===== config.mk =====
export PLATFORM = asap7
export DESIGN_NAME = addsub_accumulator
export DESIGN_NICKNAME = d
export VERILOG_FILES = /design/src/rtl/addsub_pkg.sv /design/src/rtl/adder_subtractor.sv /design/src/rtl/addsub_accumulator.sv
export SDC_FILE = /design/constraint.sdc
export NUM_CORES = 1
export LEC_CHECK = 0
export BUFFER_PORTS_ARGS = -buffer_cell BUFx4_ASAP7_75t_R
export CAP_MARGIN = 20
export CORE_MARGIN = 0.75
export CORE_UTILIZATION = 55
export CORNER = TC
export DETAILED_ROUTE_END_ITERATION = 12
export HOLD_SLACK_MARGIN = 15.0
export PLACE_DENSITY = 0.78
export REMOVE_ABC_BUFFERS = 1
export SYNTH_ARGS = -nofsm -noshare
export SYNTH_HDL_FRONTEND = slang
export SYNTH_HIERARCHICAL = 1
export SYNTH_MINIMUM_KEEP_SIZE = 0
export SYNTH_SLANG_ARGS = --single-unit

===== constraint.sdc =====
# times in ps, capacitances in fF
create_clock -name clk -period 550 [get_ports clk]
set_clock_uncertainty 15 [all_clocks]
set_input_delay 55 -clock clk [delete_from_list [all_inputs] [get_ports clk]]
set_output_delay 55 -clock clk [all_outputs]
set_load 1 [all_outputs]

===== src/rtl/addsub_pkg.sv =====
// Shared types and constants for the add/subtract accumulator.
package addsub_pkg;

  typedef enum logic [1:0] {
    OP_ADD   = 2'b00,
    OP_SUB   = 2'b01,
    OP_LOAD  = 2'b10,
    OP_CLEAR = 2'b11
  } op_t;

  typedef enum logic [1:0] {
    S_IDLE = 2'b00,
    S_EXEC = 2'b01,
    S_RESP = 2'b10
  } state_t;

  localparam logic [3:0] SAT_POS = 4'b0111;
  localparam logic [3:0] SAT_NEG = 4'b1000;

  localparam int FLAG_N = 3;
  localparam int FLAG_Z = 2;
  localparam int FLAG_C = 1;
  localparam int FLAG_V = 0;

endpackage


===== src/rtl/adder_subtractor.sv =====
// Ripple-style adder/subtractor: S = A + B when M=0, A - B (two's complement) when M=1.
module adder_subtractor #(
  parameter int WIDTH = 4
) (
  input  logic [WIDTH-1:0] A,
  input  logic [WIDTH-1:0] B,
  input  logic             M,
  output logic [WIDTH-1:0] S,
  output logic             C,
  output logic             V
);

  logic [WIDTH-1:0] w_b_eff;
  logic [WIDTH:0]   w_total;

  assign w_b_eff = B ^ {WIDTH{M}};
  assign w_total = {1'b0, A} + {1'b0, w_b_eff} + {{WIDTH{1'b0}}, M};
  assign S       = w_total[WIDTH-1:0];
  assign C       = w_total[WIDTH];
  // Overflow: both effective operands share a sign that the result does not.
  assign V       = (A[WIDTH-1] == w_b_eff[WIDTH-1]) && (S[WIDTH-1] != A[WIDTH-1]);

endmodule


===== src/rtl/addsub_accumulator.sv =====
// Handshaked accumulator around adder_subtractor (IDLE -> EXEC -> RESP).
// Define ADDSUB_SATURATE_EN to clamp ADD/SUB overflow instead of wrapping.
module addsub_accumulator
  import addsub_pkg::*;
#(
  parameter int               WIDTH    = 4,
  parameter logic [WIDTH-1:0] ACC_INIT = 4'h0
) (
  input  logic             clk,
  input  logic             rst,
  input  logic             in_valid,
  output logic             in_ready,
  input  logic [1:0]       in_op,
  input  logic [WIDTH-1:0] in_b,
  output logic             out_valid,
  input  logic             out_ready,
  output logic [WIDTH-1:0] out_acc,
  output logic [3:0]       out_flags,
  output logic             ovf_sticky
);

  state_t                  r_state, w_state_next;
  op_t                     r_op;
  logic signed [WIDTH-1:0] r_b;
  logic [WIDTH-1:0]        r_acc;
  logic [3:0]              r_flags;
  logic                    r_sticky;

  logic [WIDTH-1:0]        w_sum, w_acc_next;
  logic                    w_carry, w_ovf, w_sub, w_c_next, w_v_next;
  logic [3:0]              w_flags_next;

`ifdef ADDSUB_SATURATE_EN
  function automatic logic [WIDTH-1:0] sat_result(input logic signed [WIDTH-1:0] s_wrapped,
                                                  input logic ovf);
    if (!ovf) return s_wrapped;
    // A wrapped result with the sign bit set came from a positive overflow.
    return s_wrapped[WIDTH-1] ? SAT_POS : SAT_NEG;
  endfunction
`endif

  assign w_sub = (r_op == OP_SUB);

  adder_subtractor #(.WIDTH(WIDTH)) u_addsub (
    .A (r_acc),
    .B (r_b),
    .M (w_sub),
    .S (w_sum),
    .C (w_carry),
    .V (w_ovf)
  );

  assign in_ready   = (r_state == S_IDLE) && !rst;
  assign out_valid  = (r_state == S_RESP);
  assign out_acc    = r_acc;
  assign out_flags  = r_flags;
  assign ovf_sticky = r_sticky;

  always_comb begin
    w_state_next = r_state;
    case (r_state)
      S_IDLE:  if (in_valid && in_ready) w_state_next = S_EXEC;
      S_EXEC:  w_state_next = S_RESP;
      S_RESP:  if (out_ready) w_state_next = S_IDLE;
      default: w_state_next = S_IDLE;
    endcase
  end

  always_comb begin
    w_acc_next = w_sum;
    w_c_next   = 1'b0;
    w_v_next   = 1'b0;
    case (r_op)
      OP_ADD, OP_SUB: begin
`ifdef ADDSUB_SATURATE_EN
        w_acc_next = sat_result(w_sum, w_ovf);
`else
        w_acc_next = w_sum;
`endif
        w_c_next = w_carry;
        w_v_next = w_ovf;
      end
      OP_LOAD:  w_acc_next = r_b;
      OP_CLEAR: w_acc_next = '0;
      default:  w_acc_next = w_sum;
    endcase
    w_flags_next         = 4'b0000;
    w_flags_next[FLAG_N] = w_acc_next[WIDTH-1];
    w_flags_next[FLAG_Z] = (w_acc_next == '0);
    w_flags_next[FLAG_C] = w_c_next;
    w_flags_next[FLAG_V] = w_v_next;
  end

  always_ff @(posedge clk) begin
    if (rst) r_state <= S_IDLE;
    else     r_state <= w_state_next;
  end

  // Command capture in IDLE; result capture at the end of EXEC.
  always_ff @(posedge clk) begin
    if (rst) begin
      r_acc    <= ACC_INIT;
      r_flags  <= 4'b0000;
      r_sticky <= 1'b0;
    end else if (r_state == S_EXEC) begin
      r_acc    <= w_acc_next;
      r_flags  <= w_flags_next;
      r_sticky <= (r_op == OP_CLEAR) ? 1'b0 : (r_sticky | w_v_next);
    end
  end

  always_ff @(posedge clk) begin
    if (in_valid && in_ready) begin
      r_op <= op_t'(in_op);
      r_b  <= in_b;
    end
  end

endmodule


Word level (Yosys, flattened, before mapping)
Index checks and enable logic that the tools add are counted.
{ "classes": {"n_addsub": 2, "n_div": 0, "shift": 0, "magnitude_cmp": 0, "n_eq_ne": 9, "mux": 7, "multipliers": 0, "reduce_logical": 9, "n_bitwise": 2} }
{ "op_table": {"columns": ["operator", "n"], "rows": [
  ["one-hot mux 4 bit (3 select lines)", 1],
  ["equality test 2 bit, second input constant", 3],
  ["one-hot mux 2 bit (3 select lines)", 1],
  ["adder 4 x 4 -> 5 bit", 1],
  ["adder 5 x 1 -> 5 bit", 1],
  ["equality test 2 x 1 -> 1 bit, second input constant", 2],
  ["logical NOT 2 bit", 2],
  ["logical NOT 4 bit", 1],
  ["2-to-1 mux 2 bit", 2],
  ["inequality test 2 x 1 -> 1 bit, second input constant", 2],
  ["XOR 4 bit", 1],
  ["logical AND 1 bit", 3],
  ["2-to-1 mux 1 bit", 3],
  ["AND reduction 2 bit", 1],
  ["OR reduction 2 bit", 1],
  ["equality test 1 bit", 1],
  ["logical NOT 1 bit", 1],
  ["inequality test 1 bit", 1],
  ["OR 1 bit", 1]
]} }
{ "word_totals": {"memories": 0, "out_inout_bits": 11, "wordCells": 35, "input_bits": 10, "reg_bits": 17, "latchBits": 0, "ram_bits": 0, "mem_bits_ro": 0} }

Depth between registers and ports, before layout
Gate-level depths: netlist of run 1.
{ "depth": {"depth_word": 9, "ltp_mapped": 12, "ltp_nobuf": 10} }

By module
The synthesis of run 1 kept the hierarchy.
{ "by_module_without_submodules": {"columns": ["module", "cells_per_inst", "seq_area_each_um2", "instances", "area_per_inst_um2"], "rows": [
  ["addsub_accumulator", 84, 4.666, 1, 10.818],
  ["adder_subtractor", 38, 0.000, 1, 4.389]
]} }

Worst setup path after synthesis of run 1
No wires, ideal clock.
{ "synth_path": {"kind": "flip-flop to flip-flop", "startpoint": "reg r_op[1]", "endpoint": "reg r_flags[2] (netlist: out_flags[2])", "slack_ps": 163.0, "n_path_buf": 3, "required_time_ps": 514.5, "path_stages_with_launch": 12, "arrival_ps": 351.5, "setup_ps": 20.5, "period_less_slack_ps": 387.0, "cell_sequence": "DFFHQNx1 > BUFx2 > BUFx6f > AND2x2 > BUFx6f > AO21x1 > FAx1 > XNOR2x2 > XNOR2x2 > NAND2x1 > AND3x1 > AO33x2"} }
{ "synth_between": {"elab_chain_cells": 6, "word_cells_on_any_way": 10, "classes_between": "add/sub: 2; eq/ne: 3; mux: 1; bitwise: 1; reduce/logical: 3"} }
{ "synth_lines": {"columns": ["item", "line_no", "source"], "rows": [
  ["start: declaration", "addsub_accumulator.sv:23", "op_t r_op;"],
  ["start signal: assignment", "addsub_accumulator.sv:114", "r_op <= op_t'(in_op);"],
  ["equality test 2 x 1 -> 1 bit (*)", "addsub_accumulator.sv:42", "assign w_sub = (r_op == OP_SUB);"],
  ["named net w_sub", "addsub_accumulator.sv:30", "logic w_carry, w_ovf, w_sub, w_c_next, w_v_next;"],
  ["XOR 4 bit", "adder_subtractor.sv:16", "assign w_b_eff = B ^ {WIDTH{M}};"],
  ["adder 4 x 4 -> 5 bit", "adder_subtractor.sv:17", "assign w_total = {1'b0, A} + {1'b0, w_b_eff} + {{WIDTH{1'b0}}, M};"],
  ["adder 5 x 1 -> 5 bit (*)", "adder_subtractor.sv:17", null],
  ["named net w_sum[2]", "addsub_accumulator.sv:29", "logic [WIDTH-1:0] w_sum, w_acc_next;"],
  ["one-hot mux 4 bit (3 select lines) (*)", "addsub_accumulator.sv:73", "case (r_op)"],
  ["logical NOT 4 bit (*)", "addsub_accumulator.sv:89", "w_flags_next[FLAG_Z] = (w_acc_next == '0);"],
  ["end signal: assignment", "addsub_accumulator.sv:107", "r_flags <= w_flags_next;"],
  ["end: declaration", "addsub_accumulator.sv:26", "logic [3:0] r_flags;"]
]} }
Mark *: on every way through the listed nets, which the timed path passes. The rest lies on a longest branch.
A chain may end at the register's enable or synchronous reset.

Worst setup path after layout of run 1
{ "layout_path": {"startpoint": "reg r_op[0]", "endpoint": "reg r_flags[2] (netlist: out_flags[2])"} }
The elaborated chain is that of the path after synthesis.

==> flow_summary.toml, run 1 <==
[die]
core_um2 = 26.9
fp.dieW_um = 6.76
io_pins = 21
die_h_um = 6.76
die_area_um2 = 45.7
start_util_pct = 56.6
placementRows = 19

[setup_path]
critical_path.cell_chain = "INVx1, AND2x2, AO21x1, FAx1, XNOR2x2, XNOR2x2, NAND2x1, AND3x1, AO33x2"
worstPathArrival_ps = 407
path_delay_family = "simple AND/OR/NAND/NOR gates"
critical_path.slowest_cell = "DFFHQNx1"
critPathLaunchType = "register"
crit_type = "register to register"
cp_max_fo = 8
crit_buf_inv = 1
cpPeakStageDelay_ps = 77
worstPathRequired_ps = 568
critical_path.most_common_cell = "XNOR2x2"
cp-end-kind = "register"

[route]
wl_m3_um = 124
firstDrtPassIters = 3
first_iter_violations = 29
vias = 1052
m2Wirelength_um = 104
postRouteAntennaNets = 0
routed_via_density = 5.81
remaining_drc_errors = 0
wl_per_cell_um = 1.39
wl_um = 252
wl_m4_um = 14

[global_route]
grt_pass1_wl_um = 418
grt_max_degree = 16
grt.total_usage_pct = 7.57
overflow = 0
grt_pass1_vias = 968

[sta]
relSlewSlack_pct = 76.6
finalHoldViolations = 0
period_minus_slack_ps = 389
rsz0062_at_grt = "false"
max_freq_mhz = 2570
setup_ws_ps = 161
min_period_over_period_pct = 70.8
setup_violations = 0
drv_slew = 0
worst_hold_slack_ps = 19.9
tns_ps = 0
worst_pin_slew_ps = 74.7

[final_layout]
area_growth_pct = 19.4
fin_nets = 155
diodes = 0
fin_cells = 181
fill_cells = 159
drive_gt1_share_pct = 44.8

[clock_network]
cts_tree = "done"
cts_root_buf = "BUFx2"
cts.sinks = 16
cts_resized = 0
clock_path_buffers = 2
cts_made_buffers = 3
clk_pin_slew_ps = 31
worstSkewPairLatency_ps = 45
h-tree-depth = 1

[synth]
yosys-top-cells-area = "DFFHQNx1 31%, NOR2x1 6.9%, INVx1 6.0%"
synth_cells = 122
yosys.area.top_type = "DFFHQNx1"
ys_seq_elements = 16
synth_area_um2 = 15.2
yosys_warnings = 33
ys_async_sr_fraction_pct = 0
synth_ff_type = "DFFHQNx1"
netlist.area_leader.share_pct = 30.7
ys_seq_area_share_pct = 30.7
syn_area_per_cell_um2 = 0.125
synth_cell_types = 31

[hold_path]
hp-class = "primary input to register"

[placement]
dp_hpwl_um = 196
io_buffers = 20
globalplace.congestion = 0.472
dp_cells = 176
pre_cts_slack_ps = 161

[status]
status = "completed"

[run]
cap_violations = 0

[power_and_ir_drop]
power_density_nw_per_um2 = 6720
ir_drop_v = 0.00313
power_leakage_nw = 16.0
state kept, by name, summed over array words and instances (netlist names):
name,cells
out_acc,4
out_flags,3
ovf_sticky,1
r_b,4
r_op,2
r_state,2
Yosys cell counts, drive strengths merged (2+ instances only):
cell type and number:
AND2 7, AND3 6, AO21 9, AO221 2
BUF 5, DFFHQN 16, INV 23, NAND2 4
NOR2 12, OA21 7, OA211 7, OAI21 2
OR3 3, XNOR2 5, XOR2 3
report_power, final:
part           switching, W  internal [W]   total, W  leakage, nW
Clock             0.0000116    0.00000895  0.0000206        0.341
Sequential       0.00000374     0.0000405  0.0000443         3.60
Combinational     0.0000278     0.0000293  0.0000571         12.1
through the flow:
step | instance area, um2 | power [W] | utilization, %
after floorplan | 14.5 | 0.0000931 | -
after global placement | 17.7 | 0.000102 | 66.0
after detailed placement | 17.7 | 0.000103 | 66.0
after CTS | 18.2 | 0.000122 | 67.6
after global routing | 18.2 | 0.000127 | 67.6
final | 18.2 | 0.000122 | 67.6
cells by family after synthesis:
logic type | Yosys count | synth area share, %
flip-flops | 16 | 30.7
XOR/XNOR | 8 | 8.53
AO/OA/AOI/OAI | 35 | 27.6
buffers and inverters | 28 | 11.8
adder cells (fa/ha/maj) | 2 | 2.21
AND/OR/NAND/NOR | 33 | 19.2
area by class of cell:
type | count | area (um2) | area share (%)
Timing Repair Buffer | 22 | 2.20 | 12.1
Tap cell | 38 | 1.11 | 6.10
Multi-Input combinational cell | 78 | 8.75 | 48.2
Inverter | 23 | 1.09 | 6.02
Clock buffer | 4 | 0.335 | 1.85
Sequential cell | 16 | 4.67 | 25.7
placed cells by master, fill, tap and decap left out, types with 2 or more instances in the layout:
cell type | Yosys | final
AO21x1 | 6 | 6
AND2x2 | 7 | 7
OA211x2 | 7 | 7
AO21x2 | 3 | 3
OA21x2 | 7 | 7
OR3x1 | 3 | 3
AND3x1 | 6 | 6
INVx4 | 2 | 2
INVx1 | 21 | 21
BUFx4 | 0 | 20
BUFx2 | 2 | 4
AO221x1 | 2 | 2
NAND2x1 | 4 | 4
XOR2x2 | 3 | 3
DFFHQNx1 | 16 | 16
NOR2x1 | 12 | 12
XNOR2x2 | 4 | 4
OAI21x1 | 2 | 2
per-layer routing:
metal	part of all wire [%]	track usage [%]	up-vias
M1	-	-	443
M4	5.6	2.62	15
M2	41	16.4	554
M7	0	0	-
M3	49	15.2	40
M6	0	0	0
M5	4.0	2.71	0
what timing repair did:
item / 4_1_cts / 5_1_grt
setup buffers: 0 / 0
endpoints found under the hold margin: 2 / 0
hold buffers: 1 / 0
endpoints found under the setup margin: 0 / 0
worst paths after layout:
check,slack [ps],to,start,cells after the start
setup reg to reg,161,out_flags[2]$_SDFFE_PP0P_,r_op[0]$_DFFE_PP_,9
hold / removal,20,r_op[1]$_DFFE_PP_,in_op[1],2
hold reg to reg,45,out_acc[2]$_SDFFE_PP0P_,out_acc[2]$_SDFFE_PP0P_,1
setup / recovery,161,out_flags[2]$_SDFFE_PP0P_,r_op[0]$_DFFE_PP_,9
No activity file was read; power rests on OpenSTA's default activity.
==> run 2, diff against run 1 <==
- CORE_UTILIZATION: 55 -> 50
- PLACE_DENSITY: 0.78 -> 0.75
- clock period: 550 -> 340 ps (I/O delays scaled with it)
==> run 2 against run 1 <==
Critical path type unchanged. Critical path depth grew 2. Core utilization is essentially flat. Routed wire length shrank 4.0%. Sequential share of layout area shrank 2.5 points. Sequential power grew 57%. Count of clock-buffer cells in the layout is the same. Register-to-register slack lost 150 ps. Largest power group unchanged.
==> flow_summary.toml, run 2 (synthesized netlist as in run 1, its figures left out) <==
[global_route]
grt_pass1_vias = 1119
grt.total_usage_pct = 6.73
grt_max_degree = 15
grt_pass1_wl_um = 441
overflow = 0

[die]
io_pins = 21
start_util_pct = 51.1
die_area_um2 = 49.2
placementRows = 20
core_um2 = 29.7
die_h_um = 7.01
fp.dieW_um = 7.01

[power_and_ir_drop]
swShare_pct = 34.1
p_clk_share_pct = 15.7
power.total_w = 0.000209
power_leakage_nw = 18.4
switching_power_w = 0.0000713
sequentialPowerShare_pct = 33.2
power_density_nw_per_um2 = 10400
ir_drop_v = 0.00588
cellInternalPower_w = 0.000138
combPwrFrac_pct = 51.1

[route]
wl_um = 242
routed_via_density = 5.42
wl_per_cell_um = 1.17
postRouteAntennaNets = 0
remaining_drc_errors = 0
firstDrtPassIters = 3
vias = 1116
first_iter_violations = 43

[clock_network]
cts_made_buffers = 3
clock_path_buffers = 2
clk_pin_slew_ps = 28
cts_tree = "done"
cts_root_buf = "BUFx2"
worstSkewPairLatency_ps = 45
cts.sinks = 16
h-tree-depth = 1

[hold_path]
holdPathStages = 3
min_to = "r_b[1]$_DFFE_PP_"
hp-start = "in_b[1]"
hp-class = "primary input to register"

[placement]
place_area_um2 = 18.7
globalplace.congestion = 0.465
dp_hpwl_um = 191
io_buffers = 20

[setup_path]
cp-end-kind = "register"
reg2reg_slack_ps = 10
crit_type = "register to register"
r2r_end = "ovf_sticky$_SDFFE_PP0P_"
worstPathArrival_ps = 350
cp_max_fo = 4
critPathLaunchType = "register"
r2r_cells = 11
crit_path_start = "r_op[0]$_DFFE_PP_"
r2r_start = "r_op[0]$_DFFE_PP_"
worstPathRequired_ps = 360

[sta]
worst_pin_slew_ps = 66.7
period_minus_slack_ps = 330
setup_violations = 0
finalHoldViolations = 0
min_period_over_period_pct = 97.0
relSlewSlack_pct = 79.2
drv_slew = 0
max_freq_mhz = 3030

[final_layout]
diodes = 0
final_cell_mix = "21 x INVx1, 20 x BUFx4, 16 x BUFx2, 16 x DFFHQNx1"
final_common_cell = "INVx1"
drive_gt1_share_pct = 52.4
final_util_pct = 67.6
fin_area_um2 = 20.1
fin_nets = 178
area_growth_pct = 32.2

[status]
status = "completed"

[run]
cap_violations = 0
run 2: cell types whose count changed in the layout (fill, tap and decap cells not counted), sizes merged:
cell,previous run,this run
BUF,26,49
run 2: per-stage QoR:
stage / hold slack (ps) / setup TNS (ps) / setup WS [ps] / instances
finish: 18.3 / 0 / 10.1 / 206
global route: 15.6 / -0.779 / -0.779 / 206
CTS: 17.5 / 0 / 2.21 / 205
detailed placement: 42.0 / 0 / 4.29 / 188
global placement: 42.0 / 0 / 7.54 / 188
floorplan: 13.7 / -145 / -59.4 / 117
run 2: layer usage:
layer | vias to the layer above | wire, um | part of all wire [%] | GRT usage (%)
M4 | 15 | 20 | 8.3 | 3.14
M6 | 0 | 0 | 0 | 0
M1 | 491 | - | - | -
M3 | 42 | 124 | 51 | 14.1
M7 | - | 0 | 0 | 0
M2 | 568 | 89 | 37 | 13.8
M5 | 0 | 8 | 3.3 | 1.76
run 2: area by class of cell:
type / count / area (um2)
sequential: 16 / 4.67
tap: 40 / 1.17
multi-input combinational: 78 / 8.81
fill: 158 / 9.64
clock buffer: 4 / 0.335
timing repair buffer: 45 / 4.04
inverter: 23 / 1.09
run 2: power groups by stage:
stage | sequential (W) | combinational (W) | clock (W)
2_1_floorplan | 0.0000763 | 0.0000743 | 0
3_3_place_gp | 0.0000718 | 0.000102 | 0
3_5_place_dp | 0.0000718 | 0.000103 | 0
4_1_cts | 0.0000694 | 0.000105 | 0.0000330
5_1_grt | 0.0000701 | 0.000113 | 0.0000349
6_report | 0.0000695 | 0.000107 | 0.0000328
run 2: worst max path at each step:
stage	slack [ps]	end	cells after the start
after floorplan	-59	out_flags[2]$_SDFFE_PP0P_	8
after global placement	8	ovf_sticky$_SDFFE_PP0P_	11
after detailed placement	4	ovf_sticky$_SDFFE_PP0P_	11
after CTS	2	ovf_sticky$_SDFFE_PP0P_	11
after global routing	-0.8	ovf_sticky$_SDFFE_PP0P_	11
final	10	ovf_sticky$_SDFFE_PP0P_	11
run 2: worst max-delay path: stages, from the launching register on:
cell and delay [ps]:
DFFHQNx1 57, INVx1 18, AND2x4 24, BUFx3 20
INVx4 8, OA211x2 37, OAI22x1 19, OA211x2 31
AO22x2 23, AND3x1 24, OA21x2 21, OA21x2 20
run 2: what timing repair did:
action                                  CTS  global route
setup buffers                             0             1
hold buffers                             13             0
endpoints found under the setup margin    0             2
endpoints found under the hold margin    12             0
gates resized for setup                   0             1
